==> src/rtl/alu_operand_loader_if.sv <==
`default_nettype none
// ============================================================================
//  Module      : alu_operand_loader_if
//  Description : Operand-set bus between the operand loader and the 32-bit
//                ALU. The loader drives the registered operand set and its
//                valid flag. The ALU side returns ready.
//                  a_out     [31:0]  operand A, left-justified
//                  b_out     [31:0]  operand B, left-justified
//                  op_out    [2:0]   opcode
//                  unsig_out         unsigned-compare/arith flag
//                  out_valid         operand set valid
//                  out_ready         consumer accepts operand set
//  Revision    : 1.0  initial release
// ============================================================================
interface alu_operand_loader_if;
    logic [31:0] a_out;
    logic [31:0] b_out;
    logic [2:0]  op_out;
    logic        unsig_out;
    logic        out_valid;
    logic        out_ready;

    modport master (
        output a_out,
        output b_out,
        output op_out,
        output unsig_out,
        output out_valid,
        input  out_ready
    );

    modport slave (
        input  a_out,
        input  b_out,
        input  op_out,
        input  unsig_out,
        input  out_valid,
        output out_ready
    );
endinterface
`default_nettype wire

==> src/rtl/alu_operand_loader.sv <==
`default_nettype none
// ============================================================================
//  Module      : alu_operand_loader
//  Description : Sequential front end for the 32-bit ALU. It debounces the
//                three push-buttons and steps through A / B / opcode capture
//                from the switches. It then presents one registered operand
//                set to the ALU with a valid/ready handshake.
//  Ports       : clk, rst        clock, synchronous active-high reset
//                SW[16:0]        switches: [7:0] A, [15:8] B, [2:0] opcode,
//                                [16] unsigned flag
//                KEY[3:1]        raw active-low buttons: 1=load, 2=clear,
//                                3=reissue
//                bus             operand bus (master modport)
//                state_dbg[1:0]  current FSM state
//                have_prev       a transaction completed since reset/clear
//                echo_out[31:0]  display echo (only with OPERAND_ECHO_EN)
//  Options     : `define OPERAND_ECHO_EN adds the registered echo_out port.
//  Revision    : 1.0  initial release
// ============================================================================
module alu_operand_loader #(
    parameter int DEBOUNCE_CYCLES = 16,
    parameter int PAD_W           = 24
) (
    input  wire logic                 clk,
    input  wire logic                 rst,
    input  wire logic [16:0]          SW,
    input  wire logic [3:1]           KEY,
    alu_operand_loader_if.master      bus,
`ifdef OPERAND_ECHO_EN
    output logic [31:0]               echo_out,
`endif
    output logic [1:0]                state_dbg,
    output logic                      have_prev
);

    localparam int c_CNT_W = $clog2(DEBOUNCE_CYCLES + 1);
    localparam logic [c_CNT_W-1:0] c_CNT_MAX = c_CNT_W'(DEBOUNCE_CYCLES - 1);
    localparam logic [c_CNT_W-1:0] c_CNT_ONE = c_CNT_W'(1);

    localparam logic [1:0] c_LOAD_A  = 2'd0;
    localparam logic [1:0] c_LOAD_B  = 2'd1;
    localparam logic [1:0] c_LOAD_OP = 2'd2;
    localparam logic [1:0] c_ISSUE   = 2'd3;

    // w_press[0] = KEY[1] load, [1] = KEY[2] clear, [2] = KEY[3] reissue
    logic [2:0] w_press;

    // ------------------------------------------------------------------
    // Key conditioning: synchroniser, debounce counter, press pulse
    // ------------------------------------------------------------------
    for (genvar g = 0; g < 3; g++) begin : g_key
        logic [1:0]         r_sync;
        logic [1:0]         r_vld;
        logic               r_deb;
        logic               r_armed;
        logic               r_press;
        logic [c_CNT_W-1:0] r_cnt;
        logic               w_differs;
        logic               w_settle;

        assign w_differs = (r_sync[1] != r_deb);
        assign w_settle  = w_differs && (r_cnt == c_CNT_MAX);

        always_ff @(posedge clk) begin
            if (rst) begin
                r_sync  <= 2'b11;
                r_vld   <= 2'b00;
                r_deb   <= 1'b1;
                r_armed <= 1'b0;
                r_press <= 1'b0;
                r_cnt   <= '0;
            end else begin
                r_sync  <= {r_sync[0], KEY[g+1]};
                r_vld   <= {r_vld[0], 1'b1};
                // The synchroniser's reset value is not a real sample, so the
                // key is armed only once a genuine released level has been
                // seen. A key held through reset therefore stays silent
                // until it is released and pressed again.
                if (r_vld[1] && r_sync[1])
                    r_armed <= 1'b1;
                if (w_settle) begin
                    r_deb <= r_sync[1];
                    r_cnt <= '0;
                end else if (w_differs) begin
                    r_cnt <= r_cnt + c_CNT_ONE;
                end else begin
                    r_cnt <= '0;
                end
                r_press <= w_settle && !r_sync[1] && r_armed;
            end
        end

        assign w_press[g] = r_press;
    end

    // ------------------------------------------------------------------
    // FSM
    // ------------------------------------------------------------------
    logic [1:0] r_state;
    logic [1:0] w_next_state;
    logic       w_clear;
    logic       w_cap_a;
    logic       w_cap_b;
    logic       w_cap_op;
    logic       w_reissue;
    logic       w_done;

    logic [7:0] r_a;
    logic [7:0] r_b;
    logic [2:0] r_op;
    logic       r_unsig;
    logic       r_out_valid;
    logic       r_have_prev;

    // State register
    always_ff @(posedge clk) begin
        if (rst)
            r_state <= c_LOAD_A;
        else
            r_state <= w_next_state;
    end

    // Event decode. Clear masks every other event, and load beats
    // reissue when both buttons land in the same cycle.
    always_comb begin
        w_clear   = w_press[1];
        w_cap_a   = 1'b0;
        w_cap_b   = 1'b0;
        w_cap_op  = 1'b0;
        w_reissue = 1'b0;
        w_done    = 1'b0;
        if (!w_clear) begin
            case (r_state)
                c_LOAD_A: begin
                    w_cap_a   = w_press[0];
                    w_reissue = !w_press[0] && w_press[2] && r_have_prev;
                end
                c_LOAD_B:  w_cap_b  = w_press[0];
                c_LOAD_OP: w_cap_op = w_press[0];
                default:   w_done   = r_out_valid && bus.out_ready;
            endcase
        end
    end

    // Next-state logic
    always_comb begin
        w_next_state = r_state;
        if (w_clear)
            w_next_state = c_LOAD_A;
        else if (w_cap_a)
            w_next_state = c_LOAD_B;
        else if (w_reissue)
            w_next_state = c_ISSUE;
        else if (w_cap_b)
            w_next_state = c_LOAD_OP;
        else if (w_cap_op)
            w_next_state = c_ISSUE;
        else if (w_done)
            w_next_state = c_LOAD_A;
    end

    // ------------------------------------------------------------------
    // Operand registers and handshake flags
    // ------------------------------------------------------------------
    always_ff @(posedge clk) begin
        if (rst) begin
            r_a         <= '0;
            r_b         <= '0;
            r_op        <= '0;
            r_unsig     <= 1'b0;
            r_out_valid <= 1'b0;
            r_have_prev <= 1'b0;
        end else begin
            if (w_clear) begin
                r_a     <= '0;
                r_b     <= '0;
                r_op    <= '0;
                r_unsig <= 1'b0;
            end else begin
                if (w_cap_a)
                    r_a <= SW[7:0];
                if (w_cap_b)
                    r_b <= SW[15:8];
                if (w_cap_op) begin
                    r_op    <= SW[2:0];
                    r_unsig <= SW[16];
                end
            end
            // Valid tracks the state being entered, so it rises the cycle
            // after the capturing edge and drops right after the handshake.
            r_out_valid <= (w_next_state == c_ISSUE);
            if (w_clear)
                r_have_prev <= 1'b0;
            else if (w_done)
                r_have_prev <= 1'b1;
        end
    end

    assign bus.a_out     = {r_a, {PAD_W{1'b0}}};
    assign bus.b_out     = {r_b, {PAD_W{1'b0}}};
    assign bus.op_out    = r_op;
    assign bus.unsig_out = r_unsig;
    assign bus.out_valid = r_out_valid;
    assign state_dbg     = r_state;
    assign have_prev     = r_have_prev;

`ifdef OPERAND_ECHO_EN
    // ------------------------------------------------------------------
    // Display echo: live switch view while loading, A while issuing
    // ------------------------------------------------------------------
    logic [31:0] r_echo;

    always_ff @(posedge clk) begin
        if (rst) begin
            r_echo <= '0;
        end else begin
            case (r_state)
                c_LOAD_A:  r_echo <= {SW[7:0], {PAD_W{1'b0}}};
                c_LOAD_B:  r_echo <= {SW[15:8], {PAD_W{1'b0}}};
                c_LOAD_OP: r_echo <= {29'b0, SW[2:0]};
                default:   r_echo <= {r_a, {PAD_W{1'b0}}};
            endcase
        end
    end

    assign echo_out = r_echo;
`endif

endmodule
`default_nettype wire

==> src/flat_wrapper.sv <==
// flat-port wrapper written by rule: the top's interface ports become plain ports
module alu_operand_loader_flat 
#(
    parameter int DEBOUNCE_CYCLES = 16,
    parameter int PAD_W           = 24
)
  (clk, rst, SW, KEY, state_dbg, have_prev, bus_a_out, bus_b_out, bus_op_out, bus_unsig_out, bus_out_valid, bus_out_ready);
  alu_operand_loader_if bus_i ();
  input  wire logic clk;
  input  wire logic rst;
  input  wire logic [16:0] SW;
  input  wire logic [3:1] KEY;
  output logic [1:0] state_dbg;
  output logic have_prev;
  output wire logic [$bits(bus_i.a_out)-1:0] bus_a_out;
  output wire logic [$bits(bus_i.b_out)-1:0] bus_b_out;
  output wire logic [$bits(bus_i.op_out)-1:0] bus_op_out;
  output wire logic [$bits(bus_i.unsig_out)-1:0] bus_unsig_out;
  output wire logic [$bits(bus_i.out_valid)-1:0] bus_out_valid;
  input wire logic [$bits(bus_i.out_ready)-1:0] bus_out_ready;
  assign bus_a_out = bus_i.a_out;
  assign bus_b_out = bus_i.b_out;
  assign bus_op_out = bus_i.op_out;
  assign bus_unsig_out = bus_i.unsig_out;
  assign bus_out_valid = bus_i.out_valid;
  assign bus_i.out_ready = bus_out_ready;
  alu_operand_loader #(.DEBOUNCE_CYCLES(DEBOUNCE_CYCLES), .PAD_W(PAD_W)) u_core (.clk(clk), .rst(rst), .SW(SW), .KEY(KEY), .bus(bus_i), .state_dbg(state_dbg), .have_prev(have_prev));
endmodule
==> config.mk <==
export PLATFORM = ihp-sg13g2
export DESIGN_NAME = alu_operand_loader_flat
export DESIGN_NICKNAME = d
export VERILOG_FILES = /design/src/rtl/alu_operand_loader_if.sv /design/src/rtl/alu_operand_loader.sv /design/src/flat_wrapper.sv
export SDC_FILE = /design/constraint.sdc
export NUM_CORES = 1
export LEC_CHECK = 0
export BUFFER_PORTS_ARGS = -buffer_cell sg13g2_buf_2
export CAP_MARGIN = 15
export CORE_MARGIN = 20
export CORE_UTILIZATION = 51
export DETAILED_ROUTE_END_ITERATION = 10
export PLACE_DENSITY = 0.92
export SYNTH_ARGS = -nofsm -noshare
export SYNTH_HDL_FRONTEND = slang
export SYNTH_SLANG_ARGS = --single-unit
export TNS_END_PERCENT = 20
==> constraint.sdc <==
create_clock -name clk -period 1.2 [get_ports clk]
set_input_delay 0.06 -clock clk [delete_from_list [all_inputs] [get_ports clk]]
set_output_delay 0.06 -clock clk [all_outputs]
set_load 0.005 [all_outputs]
# ---- After elaboration in Yosys (flattened, before gate mapping)
# Index checks and enable logic that the tools add are counted.
dict set report totals {
  romBits 0
  n_memories 0
  out_inout_bits 72
  in_bits 23
  elab_cells 87
  mem_bits_rw 0
  reg_bits 60
  latch_bits 0
}
dict set report op_classes {
  magnitude_cmp 0
  add_sub_neg 3
  n_mux 19
  shift 0
  div_mod_pow 0
  n_reduce_logical 25
  bitwise 3
  n_eq_ne 9
  n_mul 0
}
# cell count
set op_table {}
lappend op_table {{5-bit by 1-bit adder with 5-bit output, second input constant} 3}
lappend op_table {{5-bit by 4-bit equality test with 1-bit output, second input constant} 3}
lappend op_table {{1-bit logical AND} 15}
lappend op_table {{1-bit two-way mux} 13}
lappend op_table {{2-bit two-way mux} 6}
lappend op_table {{3-bit OR reduction} 4}
lappend op_table {{2-bit equality test, second input constant} 2}
lappend op_table {{1-bit logical NOT} 4}
lappend op_table {{1-bit inequality test} 3}
lappend op_table {{1-bit NOT} 3}
lappend op_table {{2-bit by 1-bit equality test with 1-bit output, second input constant} 1}
lappend op_table {{2-bit logical NOT} 1}
lappend op_table {{2-bit OR reduction} 1}

# ---- Depth between registers and ports, before layout
# Gate-level depths: netlist of run 1.
dict set report depth {
  depth_word 11
  depth_mapped 5
  depth_no_buf 4
}

# ---- Worst setup path before layout of run 1
# No wires, ideal clock.
dict set report synth_timing {
  kind {flip-flop to flip-flop}
  from {reg u_core.r_state[0] (netlist: u_core.state_dbg[0])}
  to {reg u_core.r_b[3]}
  t_arrival_ns 0.740
  n_path_buf 1
  required_ns 1.078
  period_less_slack_ns 0.862
  stages_incl_launch_ff 6
  setup_ns 0.122
  path_slack_ns 0.338
  cell_sequence {dfrbpq_1 -> inv_1 -> nor3_2 -> buf_8 -> nand2b_1 -> a21oi_1}
}
dict set report synth_via {
  elab_chain_len 3
}
# element line_no
set synth_lines {}
lappend synth_lines {{from (decl)} alu_operand_loader.sv:99} ;# logic [1:0] r_state;
lappend synth_lines {{from (signal assigned)} alu_operand_loader.sv:118} ;# r_state <= c_LOAD_A;
lappend synth_lines {{from (signal assigned)} alu_operand_loader.sv:120} ;# r_state <= w_next_state;
lappend synth_lines {{2-bit by 1-bit equality test with 1-bit output} alu_operand_loader.sv:133} ;# case (r_state)
lappend synth_lines {{1-bit two-way mux} alu_operand_loader.sv:133}
lappend synth_lines {{1-bit two-way mux} alu_operand_loader.sv:132} ;# if (!w_clear) begin
lappend synth_lines {{to (signal assigned)} alu_operand_loader.sv:183} ;# r_b <= SW[15:8];
lappend synth_lines {{to (decl)} alu_operand_loader.sv:109} ;# logic [7:0] r_b;
# Every way passes these cells.
# A chain may end at the register's enable or synchronous reset.

# ---- Final worst setup path of run 1
dict set report layout_timing {
  from {reg u_core.r_state[0] (netlist: u_core.state_dbg[0])}
  to {reg u_core.r_b[4]}
}
# Same word-level chain as after synthesis.

==> results of run 1 <==
layout by cell type, fill, tap and decap left out:
master                Yosys  final
sg13g2_nor2b_1            1      1
sg13g2_dlygate4sd3_1      0     21
sg13g2_nand2b_2           1      1
sg13g2_tiehi              1     56
sg13g2_dfrbpq_1          56     56
sg13g2_nand3_1            7      7
sg13g2_nor3_1             1      1
sg13g2_nand2_1           37     37
sg13g2_and4_1             3      3
sg13g2_xor2_1             9      9
sg13g2_or2_1             10     10
sg13g2_inv_1              7      7
sg13g2_nor4_1             4      4
sg13g2_nand3b_1           1      1
sg13g2_buf_4              1      9
sg13g2_nor2_1            19     19
sg13g2_buf_1             52      8
sg13g2_or2_2              1      1
sg13g2_buf_2              1     46
sg13g2_nor3_2             3      3
sg13g2_tielo              1     48
sg13g2_a21oi_1           26     26
sg13g2_nand4_1            3      3
sg13g2_mux2_1             3      3
sg13g2_a221oi_1           1      1
sg13g2_nand2b_1          18     18
sg13g2_xnor2_1            3      3
sg13g2_o21ai_1            1      1
repair_timing:
item / 4_1_cts / 5_1_grt
resized for setup: 0 / 0
hold endpoints to repair: 21 / 3
hold buffers: 18 / 3
flip-flops by register name, indices dropped and copies added, names as in the netlist:
register / flops
u_core.g_key.r_press: 3
u_core.have_prev: 1
u_core.g_key.r_cnt: 15
u_core.state_dbg: 2
u_core.g_key.r_vld: 2
u_core.g_key.r_deb: 3
u_core.bus.out_valid: 1
u_core.r_a: 8
u_core.bus.op_out: 3
u_core.g_key.r_armed: 3
u_core.bus.unsig_out: 1
u_core.g_key.r_sync: 6
u_core.r_b: 8
worst max path at each step:
| stage | startpoint | slack, ns | to | cells past startpoint |
|---|---|---|---|---|
| after floorplan | u_core.state_dbg[0] | 0.34 | u_core.r_b[3] | 5 |
| after global placement | u_core.state_dbg[0] | 0.23 | u_core.r_b[2] | 5 |
| after detailed placement | u_core.state_dbg[0] | 0.18 | u_core.r_b[4] | 5 |
| after CTS | u_core.state_dbg[0] | 0.17 | u_core.r_b[4] | 5 |
| after global routing | u_core.state_dbg[0] | 0.08 | u_core.r_b[1] | 5 |
| final | u_core.state_dbg[0] | 0.14 | u_core.r_b[4] | 5 |
cell families after synthesis:
family | Yosys count | synth area share
XOR/XNOR | 12 | 0.0374
multiplexers | 3 | 0.0117
AND/OR/NAND/NOR | 109 | 0.204
buffers and inverters | 62 | 0.0993
other | 2 | 0.00312
flip-flops | 56 | 0.589
AO/OA/AOI/OAI | 28 | 0.0557
area by class of cell:
type	instances	area share
clock buffers	9	0.0221
inverters	7	0.00643
multi-input cells	152	0.243
flip-flops and latches	56	0.463
tie cells	104	0.127
repair buffers	75	0.138
routing by layer:
layer   wire length, um  global-route usage  share of wire
Metal4               76                   0         0.0089
Metal5                0                   0              0
Metal3             3030              0.0806           0.35
Metal2             5450               0.179           0.64
worst max-delay path, stage by stage (launching register included):
cell,delay (ns)
sg13g2_dfrbpq_1,0.28
sg13g2_inv_1,0.11
sg13g2_nor3_2,0.17
sg13g2_buf_1,0.19
sg13g2_nand2_1,0.10
sg13g2_a21oi_1,0.08
power groups by stage:
| stage | clock, mW | combinational (mW) | sequential, mW |
|---|---|---|---|
| 3_3_place_gp | 0 | 0.0900 | 2.55 |
| 2_1_floorplan | 0 | 0.0909 | 2.54 |
| 5_1_grt | 0.715 | 0.167 | 2.51 |
| 4_1_cts | 0.660 | 0.128 | 2.51 |
| 3_5_place_dp | 0 | 0.0924 | 2.55 |
| 6_report | 0.636 | 0.149 | 2.51 |
through the flow:
stage / total power, mW / worst slack [ns]
after detailed placement: 2.64 / 0.185
final: 3.30 / 0.145
after CTS: 3.30 / 0.174
after global placement: 2.64 / 0.234
after floorplan: 2.64 / 0.338
after global routing: 3.39 / 0.0765
==> results.sh, run 1 <==
export IMPL_swShare=0.136
export IMPL_place_gp_congestion=0.477
export IMPL_floorplan_die_height_um=136
export IMPL_rows=24
export IMPL_timing_hold_violations_final=0
export IMPL_yosys_most_used_dff="sg13g2_dfrbpq_1"
export IMPL_via_count_of_the_first_global_routing_pass=1851
export IMPL_pwr_density_cell_mw_per_mm2=557
export IMPL_drt_iter0_markers=117
export IMPL_finalSetupViolCount=0
export IMPL_yosys_cell_types_count=28
export IMPL_ctsLongestPathBuffers=2
export IMPL_dp_hpwl_um=6570
export IMPL_hold_path_end="u_core.bus.out_valid"
export IMPL_register_bit_total_from_synthesis=56
export IMPL_synth_cells=272
export IMPL_ys_top_cells_by_count="56 x sg13g2_dfrbpq_1, 52 x sg13g2_buf_1, 37 x sg13g2_nand2_1, 26 x sg13g2_a21oi_1, 19 x sg13g2_nor2_1"
export IMPL_drt_pass1_iterations=4
export IMPL_drt_wl_total_um=8550
export IMPL_floorplan_initialDensity=0.540
export IMPL_synth_largest_area_cell="sg13g2_dfrbpq_1"
export IMPL_relSlewSlack=0.881
export IMPL_sequential_cell_area_sq_mm=0.00274
export IMPL_cell_internal_pwr_mw=2.85
export IMPL_cts_tree="built"
export IMPL_drv_fanout=0
export IMPL_period_minus_slack_ns=1.06
export IMPL_critPathMaxFanout=8
export IMPL_wire_per_inst_um=21.2
export IMPL_fmax_mhz=947
export IMPL_p_leak_nw=199
export IMPL_power_share_clock=0.193
export IMPL_post_route_period_util=0.880
export IMPL_most_instantiated_library_cell_after_synthesis="sg13g2_dfrbpq_1"
export IMPL_post_layout_nonfiller_instances=403
export IMPL_min_path_type="primary input to register"
export IMPL_multiInputGateArea_sq_mm=0.00144
export IMPL_seq_power_share=0.762
export IMPL_clock_root_buffer="sg13g2_buf_4"
export IMPL_finalNetCount=428
export IMPL_remaining_drc_errors=0
export IMPL_critical_path_rt_ns=1.30
export IMPL_share_of_the_synthesized_area_in_the_top_cell_type=0.589
export IMPL_worst_r2r_path_depth=5
export IMPL_die_area_sq_mm=0.0184
export IMPL_drt_vias_per_instance=4.63
export IMPL_antenna_left=0
export IMPL_tightestPinTransition_ns=0.299
export IMPL_leftover_overflow_at_the_end_of_global_routing=0
export IMPL_hold_path_depth=4
export IMPL_startpoint_type="register"
export IMPL_drv_max_cap_violation_count=0
export IMPL_cts_htree_levels=3
export IMPL_buffer_ports_inserted=46
export IMPL_timing_setup_tns_ns=0
export IMPL_grt_setup_unrepaired="no"
export IMPL_clock_slew_seen_by_the_registers_of_the_worst_setup_and_hold_paths_ns=0.05
export IMPL_final_max_slew_viol_count=0
export IMPL_grt_first_pass_wirelength_um=12200
export IMPL_placed_cells_incl_taps=373
export IMPL_setup_worst_path_end_class="register"
export IMPL_yosys_top_cells_area="sg13g2_dfrbpq_1 59%, sg13g2_buf_1 8.1%, sg13g2_nand2_1 5.8%"
export IMPL_placed_cell_area_sq_mm=0.00545
export IMPL_synth_yosys_seq_area_share=0.589
export IMPL_insertedDiodeCount=0
export IMPL_post_route_cells_drive_above_1_share=0.149
export IMPL_vias=1864
export IMPL_power_net_switching_mw=0.448
export IMPL_fin_hold_ws_ns=0.139
export IMPL_irDropWorstVdd_mv=6.58
export IMPL_dieWidth_um=136
export IMPL_gr_usage_all_layers=0.0617
export IMPL_fin_area_sq_mm=0.00592
export IMPL_cts_buffers_inserted=9
export IMPL_final_fill_count=409
export IMPL_grt_start_max_net_pins=9
export IMPL_rrSetupSlack_ns=0.14
export IMPL_setup_worst_path_class="register to register"
export IMPL_final_core_util=0.687
export IMPL_clock_skew_final_ns=0.00475
export IMPL_cp_arrival_ns=1.16
export IMPL_yosys_warnings=1
export IMPL_synth_cell_area_sq_mm=0.00466
export IMPL_design_portCount=95
export IMPL_hp_start="bus_out_ready"
export IMPL_tap_cells=0
export IMPL_clock_insertion_delay_at_the_later_pin_of_the_skew_report_ns=0.23
export IMPL_layout_area_overhead_vs_synth_pct=27.2
export IMPL_post_cts_setup_buffers=0
export IMPL_initial_antenna_violation_count=0
export IMPL_status="complete, no violations"
export IMPL_critical_path_reg2reg_endpoint="u_core.r_b[4]"
export IMPL_power_share_combinational=0.045
export IMPL_syn_avg_cell_area_sq_um=17.1
export IMPL_rr_startpoint="u_core.state_dbg[0]"
export IMPL_cts_sinks=56
export IMPL_core_area_sq_mm=0.00862
Note: power is estimated with default switching activity, not from simulation.
==> run 2, diff against run 1 <==
--- a/config.mk
+++ b/config.mk
@@ -7,10 +7,12 @@
 export LEC_CHECK = 0
 export BUFFER_PORTS_ARGS = -buffer_cell sg13g2_buf_2
 export CAP_MARGIN = 15
+export CELL_PAD_IN_SITES_DETAIL_PLACEMENT = 0
+export CELL_PAD_IN_SITES_GLOBAL_PLACEMENT = 2
 export CORE_MARGIN = 20
-export CORE_UTILIZATION = 51
+export CORE_UTILIZATION = 32
 export DETAILED_ROUTE_END_ITERATION = 10
-export PLACE_DENSITY = 0.92
+export PLACE_DENSITY = 0.9
 export SYNTH_ARGS = -nofsm -noshare
 export SYNTH_HDL_FRONTEND = slang
 export SYNTH_SLANG_ARGS = --single-unit
==> run 2 against run 1 <==
  * Via count is 4.8% lower
  * Highest routed layer unchanged
  * Clock skew about the same
  * Largest cell class unchanged
  * Worst hold slack improved by 0.0018 ns
  * Critical path type unchanged
==> results.sh, run 2 (synthesis gave the netlist of run 1 again) <==
export IMPL_largest_regs="u_core.g_key.r_cnt: 15 flops, u_core.r_a: 8 flops, u_core.r_b: 8 flops"
export IMPL_most_common_layout_cells="56 x sg13g2_dfrbpq_1, 56 x sg13g2_tiehi, 48 x sg13g2_tielo"
export IMPL_hold_path_depth=4
export IMPL_drv_max_cap_violation_count=0
export IMPL_fmax_mhz=959
export IMPL_timing_setup_tns_ns=0
export IMPL_floorplan_die_height_um=161
export IMPL_design_portCount=95
export IMPL_wire_per_inst_um=19.2
export IMPL_startpoint_type="register"
export IMPL_drt_vias_per_instance=4.40
export IMPL_irDropWorstVdd_mv=6.18
export IMPL_timing_critical_path_from="u_core.state_dbg[0]"
export IMPL_post_route_period_util=0.869
export IMPL_layout_area_overhead_vs_synth_pct=27.2
export IMPL_tap_cells=0
export IMPL_setup_worst_path_end_class="register"
export IMPL_post_cts_setup_buffers=0
export IMPL_wirelength_metal2_um=4610
export IMPL_finalSetupViolCount=0
export IMPL_metal4_length_um=10
export IMPL_critical_path_reg2reg_endpoint="u_core.r_b[2]"
export IMPL_cts_buffers_inserted=9
export IMPL_final_core_util=0.419
export IMPL_via_count_of_the_first_global_routing_pass=1835
export IMPL_clock_root_buffer="sg13g2_buf_4"
export IMPL_dieWidth_um=161
export IMPL_fin_hold_ws_ns=0.141
export IMPL_place_ws_ns=0.172
export IMPL_drv_fanout=0
export IMPL_setup_worst_path_class="register to register"
export IMPL_post_layout_nonfiller_instances=403
export IMPL_remaining_drc_errors=0
export IMPL_status="complete, no violations"
export IMPL_register_containing_the_most_flip_flops_in_the_final_layout="u_core.g_key.r_cnt"
export IMPL_rr_startpoint="u_core.state_dbg[0]"
export IMPL_antenna_left=0
export IMPL_cts_tree="built"
export IMPL_final_max_slew_viol_count=0
export IMPL_drt_pass1_iterations=4
export IMPL_p_leak_nw=536
export IMPL_grt_first_pass_wirelength_um=11700
export IMPL_relSlewSlack=0.873
export IMPL_cp_arrival_ns=1.15
export IMPL_timing_endpoint_of_the_critical_path="u_core.r_b[2]"
export IMPL_min_path_type="primary input to register"
export IMPL_drt_wl_total_um=7730
export IMPL_fin_ws_ns=0.158
export IMPL_tightestPinTransition_ns=0.318
export IMPL_buffer_ports_inserted=46
export IMPL_clock_skew_final_ns=0.00450
export IMPL_detailroute_wirelength_metal3_um=3110
export IMPL_grt_start_max_net_pins=9
export IMPL_rows=31
export IMPL_leftover_overflow_at_the_end_of_global_routing=0
export IMPL_core_area_sq_mm=0.0141
export IMPL_critPathMaxFanout=8
export IMPL_highest_metal_layer_with_signal_wires="Metal4"
export IMPL_gr_usage_all_layers=0.0402
export IMPL_cts_htree_levels=3
export IMPL_period_minus_slack_ns=1.04
export IMPL_max_ffs_per_register=15
export IMPL_floorplan_initialDensity=0.330
export IMPL_dp_hpwl_um=6190
export IMPL_rrSetupSlack_ns=0.16
export IMPL_timing_hold_violations_final=0
export IMPL_die_area_sq_mm=0.0258
export IMPL_vias=1775
export IMPL_ctsLongestPathBuffers=2
export IMPL_pwr_density_cell_mw_per_mm2=556
export IMPL_placed_cells_incl_taps=373
export IMPL_cts_sinks=56
export IMPL_grt_setup_unrepaired="no"
export IMPL_post_route_cells_drive_above_1_share=0.149
export IMPL_clock_insertion_delay_at_the_later_pin_of_the_skew_report_ns=0.23
export IMPL_finalNetCount=428
export IMPL_initial_antenna_violation_count=0
export IMPL_worst_r2r_path_depth=5
export IMPL_clock_slew_seen_by_the_registers_of_the_worst_setup_and_hold_paths_ns=0.05
export IMPL_critical_path_rt_ns=1.31
export IMPL_drt_iter0_markers=105
export IMPL_post_cts_gate_resize_count=0
export IMPL_place_gp_congestion=0.509
export IMPL_insertedDiodeCount=0
[run 2: cell counts in the layout (fill, tap and decap cells not counted)]
No cell type changed its count.
[run 2: where the power goes]
group / switching [mW] / internal (mW)
clock: 0.364 / 0.277
sequential: 0.00792 / 2.50
combinational: 0.0745 / 0.0684
[run 2: worst min path at each step]
stage	start	endpoint	slack (ns)
finish	bus_out_ready	u_core.bus.out_valid	0.14
global route	bus_out_ready	u_core.bus.out_valid	0.14
CTS	bus_out_ready	u_core.bus.out_valid	0.13
detailed placement	KEY[3]	u_core.g_key[2].r_sync[0]	0.23
global placement	KEY[3]	u_core.g_key[2].r_sync[0]	0.23
floorplan	SW[2]	u_core.bus.op_out[2]	0.16
[run 2: area by class of cell]
| class | instances | area, sq um |
|---|---|---|
| multi-input cells | 152 | 1440 |
| tie cells | 104 | 755 |
| clock buffers | 9 | 131 |
| repair buffers | 75 | 818 |
| fillers | 874 | 8200 |
| inverters | 7 | 38.1 |
| flip-flops and latches | 56 | 2740 |
[run 2: what timing repair did]
action | in CTS | in global routing
hold buffers | 21 | 0
endpoints found under the hold margin | 23 | 0
endpoints found under the setup margin | 0 | 0
[run 2: through the flow]
stage / area [sq um] / total power, mW
6_report: 5920 / 3.30
5_1_grt: 5920 / 3.41
4_1_cts: 5920 / 3.32
3_5_place_dp: 5450 / 2.64
3_3_place_gp: 5450 / 2.64
2_1_floorplan: 5400 / 2.64
[run 2: worst max-delay path, cell delays in order, from the launching register on]
cell	delay, ns
sg13g2_dfrbpq_1	0.28
sg13g2_inv_1	0.10
sg13g2_nor3_2	0.19
sg13g2_buf_1	0.19
sg13g2_nand2_1	0.09
sg13g2_a21oi_1	0.07
[run 2: metal layers]
metal / track usage / vias to the layer above
Metal1: - / 1045
Metal3: 0.0615 / 4
Metal5: 0 / -
Metal4: 0 / 0
Metal2: 0.104 / 726
==> run 3, diff against run 2 <==
--- a/config.mk
+++ b/config.mk
@@ -6,13 +6,14 @@
 export NUM_CORES = 1
 export LEC_CHECK = 0
 export BUFFER_PORTS_ARGS = -buffer_cell sg13g2_buf_2
-export CAP_MARGIN = 15
+export CAP_MARGIN = 40
 export CELL_PAD_IN_SITES_DETAIL_PLACEMENT = 0
 export CELL_PAD_IN_SITES_GLOBAL_PLACEMENT = 2
-export CORE_MARGIN = 20
+export CORE_MARGIN = 30
 export CORE_UTILIZATION = 32
 export DETAILED_ROUTE_END_ITERATION = 10
 export PLACE_DENSITY = 0.9
+export SKIP_CTS_REPAIR_TIMING = 1
 export SYNTH_ARGS = -nofsm -noshare
 export SYNTH_HDL_FRONTEND = slang
 export SYNTH_SLANG_ARGS = --single-unit
==> run 3 against run 2 <==
  * Count of clock-buffer cells in the layout did not move
  * Via count fell by 0.73%
  * Sequential cell count did not move
  * Sequential share of layout area did not move
  * Register-to-register slack improved by 0.02 ns
  * Maximum frequency rose by 1.8%
  * Combinational power rose by 5%
  * Cell area did not move
  * Critical path type unchanged
==> results.sh, run 3 (synthesis gave the netlist of run 1 again) <==
export IMPL_cts_sinks=56
export IMPL_cts_tree="built"
export IMPL_insertedDiodeCount=0
export IMPL_largest_regs="u_core.g_key.r_cnt: 15 flops, u_core.r_a: 8 flops, u_core.r_b: 8 flops"
export IMPL_setup_worst_path_end_class="register"
export IMPL_remaining_drc_errors=0
export IMPL_max_ffs_per_register=15
export IMPL_most_common_layout_cells="56 x sg13g2_dfrbpq_1, 56 x sg13g2_tiehi, 48 x sg13g2_tielo"
export IMPL_clock_root_buffer="sg13g2_buf_4"
export IMPL_floorplan_initialDensity=0.331
export IMPL_drt_iter0_markers=56
export IMPL_status="complete, no violations"
export IMPL_dieWidth_um=181
export IMPL_grt_first_pass_wirelength_um=13100
export IMPL_antenna_left=0
export IMPL_die_area_sq_mm=0.0326
export IMPL_initial_antenna_violation_count=0
export IMPL_placed_cells_incl_taps=373
export IMPL_post_route_cells_drive_above_1_share=0.149
export IMPL_setup_worst_path_class="register to register"
export IMPL_finalSetupViolCount=0
export IMPL_drt_pass1_iterations=4
export IMPL_irDropWorstVdd_mv=4.12
export IMPL_register_containing_the_most_flip_flops_in_the_final_layout="u_core.g_key.r_cnt"
export IMPL_hp_start="bus_out_ready"
export IMPL_post_route_period_util=0.853
export IMPL_tightestPinTransition_ns=0.300
export IMPL_drt_vias_per_instance=4.37
export IMPL_final_max_slew_viol_count=0
export IMPL_relSlewSlack=0.880
export IMPL_ctsLongestPathBuffers=2
export IMPL_critical_path_rt_ns=1.32
export IMPL_startpoint_type="register"
export IMPL_placed_cell_area_sq_mm=0.00545
export IMPL_timing_critical_path_from="u_core.state_dbg[0]"
export IMPL_clock_slew_seen_by_the_registers_of_the_worst_setup_and_hold_paths_ns=0.05
export IMPL_cts_buffers_inserted=9
export IMPL_core_area_sq_mm=0.0141
export IMPL_design_portCount=95
export IMPL_grt_setup_unrepaired="no"
export IMPL_total_power_mw=3.31
export IMPL_final_core_util=0.421
export IMPL_timing_setup_tns_ns=0
export IMPL_vias=1762
export IMPL_via_count_of_the_first_global_routing_pass=1840
export IMPL_clock_skew_final_ns=0.00236
export IMPL_gr_usage_all_layers=0.0373
export IMPL_layout_area_overhead_vs_synth_pct=27.2
export IMPL_wire_per_inst_um=22.7
export IMPL_fmax_mhz=977
export IMPL_rrSetupSlack_ns=0.18
export IMPL_grt_start_max_net_pins=9
export IMPL_rr_startpoint="u_core.state_dbg[0]"
export IMPL_drt_wl_total_um=9160
export IMPL_tap_cells=0
export IMPL_cts_htree_levels=3
export IMPL_period_minus_slack_ns=1.02
export IMPL_p_leak_nw=532
export IMPL_timing_hold_violations_final=0
export IMPL_fin_ws_ns=0.177
export IMPL_pwr_density_cell_mw_per_mm2=559
export IMPL_drv_max_cap_violation_count=0
export IMPL_dp_hpwl_um=7620
export IMPL_fin_hold_ws_ns=0.124
export IMPL_cp_arrival_ns=1.14
export IMPL_min_path_type="primary input to register"
export IMPL_buffer_ports_inserted=46
export IMPL_post_layout_nonfiller_instances=403
export IMPL_floorplan_die_height_um=181
export IMPL_critPathMaxFanout=8
export IMPL_final_fill_count=869
export IMPL_place_gp_congestion=0.540
export IMPL_clock_insertion_delay_at_the_later_pin_of_the_skew_report_ns=0.24
export IMPL_rows=31
export IMPL_leftover_overflow_at_the_end_of_global_routing=0
export IMPL_drv_fanout=0
export IMPL_place_ws_ns=0.166
export IMPL_finalNetCount=428
export IMPL_fin_area_sq_mm=0.00592
==> run 3: cell counts in the layout (fill, tap and decap cells not counted) <==
No cell type changed its count.
==> run 3: cell type report <==
class / count / area (sq um) / share of cell area
Clock buffer: 9 / 131 / 0.0221
Inverter: 7 / 38.1 / 0.00643
Tie cell: 104 / 755 / 0.127
Sequential cell: 56 / 2740 / 0.463
Timing Repair Buffer: 75 / 818 / 0.138
Multi-Input combinational cell: 152 / 1440 / 0.243
==> run 3: report_power, final <==
part | total [mW] | internal [mW] | switching, mW
registers | 2.51 | 2.50 | 0.00831
clock network | 0.647 | 0.276 | 0.370
logic | 0.150 | 0.0684 | 0.0818
total | 3.31 | 2.85 | 0.460
==> run 3: final timing paths <==
check,endpoint,cells after the start
worst min-delay path,u_core.state_dbg[0],4
worst min register to register,u_core.g_key[1].r_vld[1],1
worst max-delay path,u_core.r_b[1],5
worst max register to register,u_core.r_b[1],5
==> run 3: per-layer routing <==
metal,GRT usage,wire length [um]
Metal4,0,21
Metal5,0,0
Metal3,0.0548,3600
Metal2,0.0993,5540
==> run 3: worst max-delay path: stages (launching register included) <==
cell and delay, ns:
sg13g2_dfrbpq_1 0.28, sg13g2_inv_1 0.11, sg13g2_nor3_2 0.18, sg13g2_buf_1 0.18, sg13g2_nand2b_1 0.10, sg13g2_a21oi_1 0.06
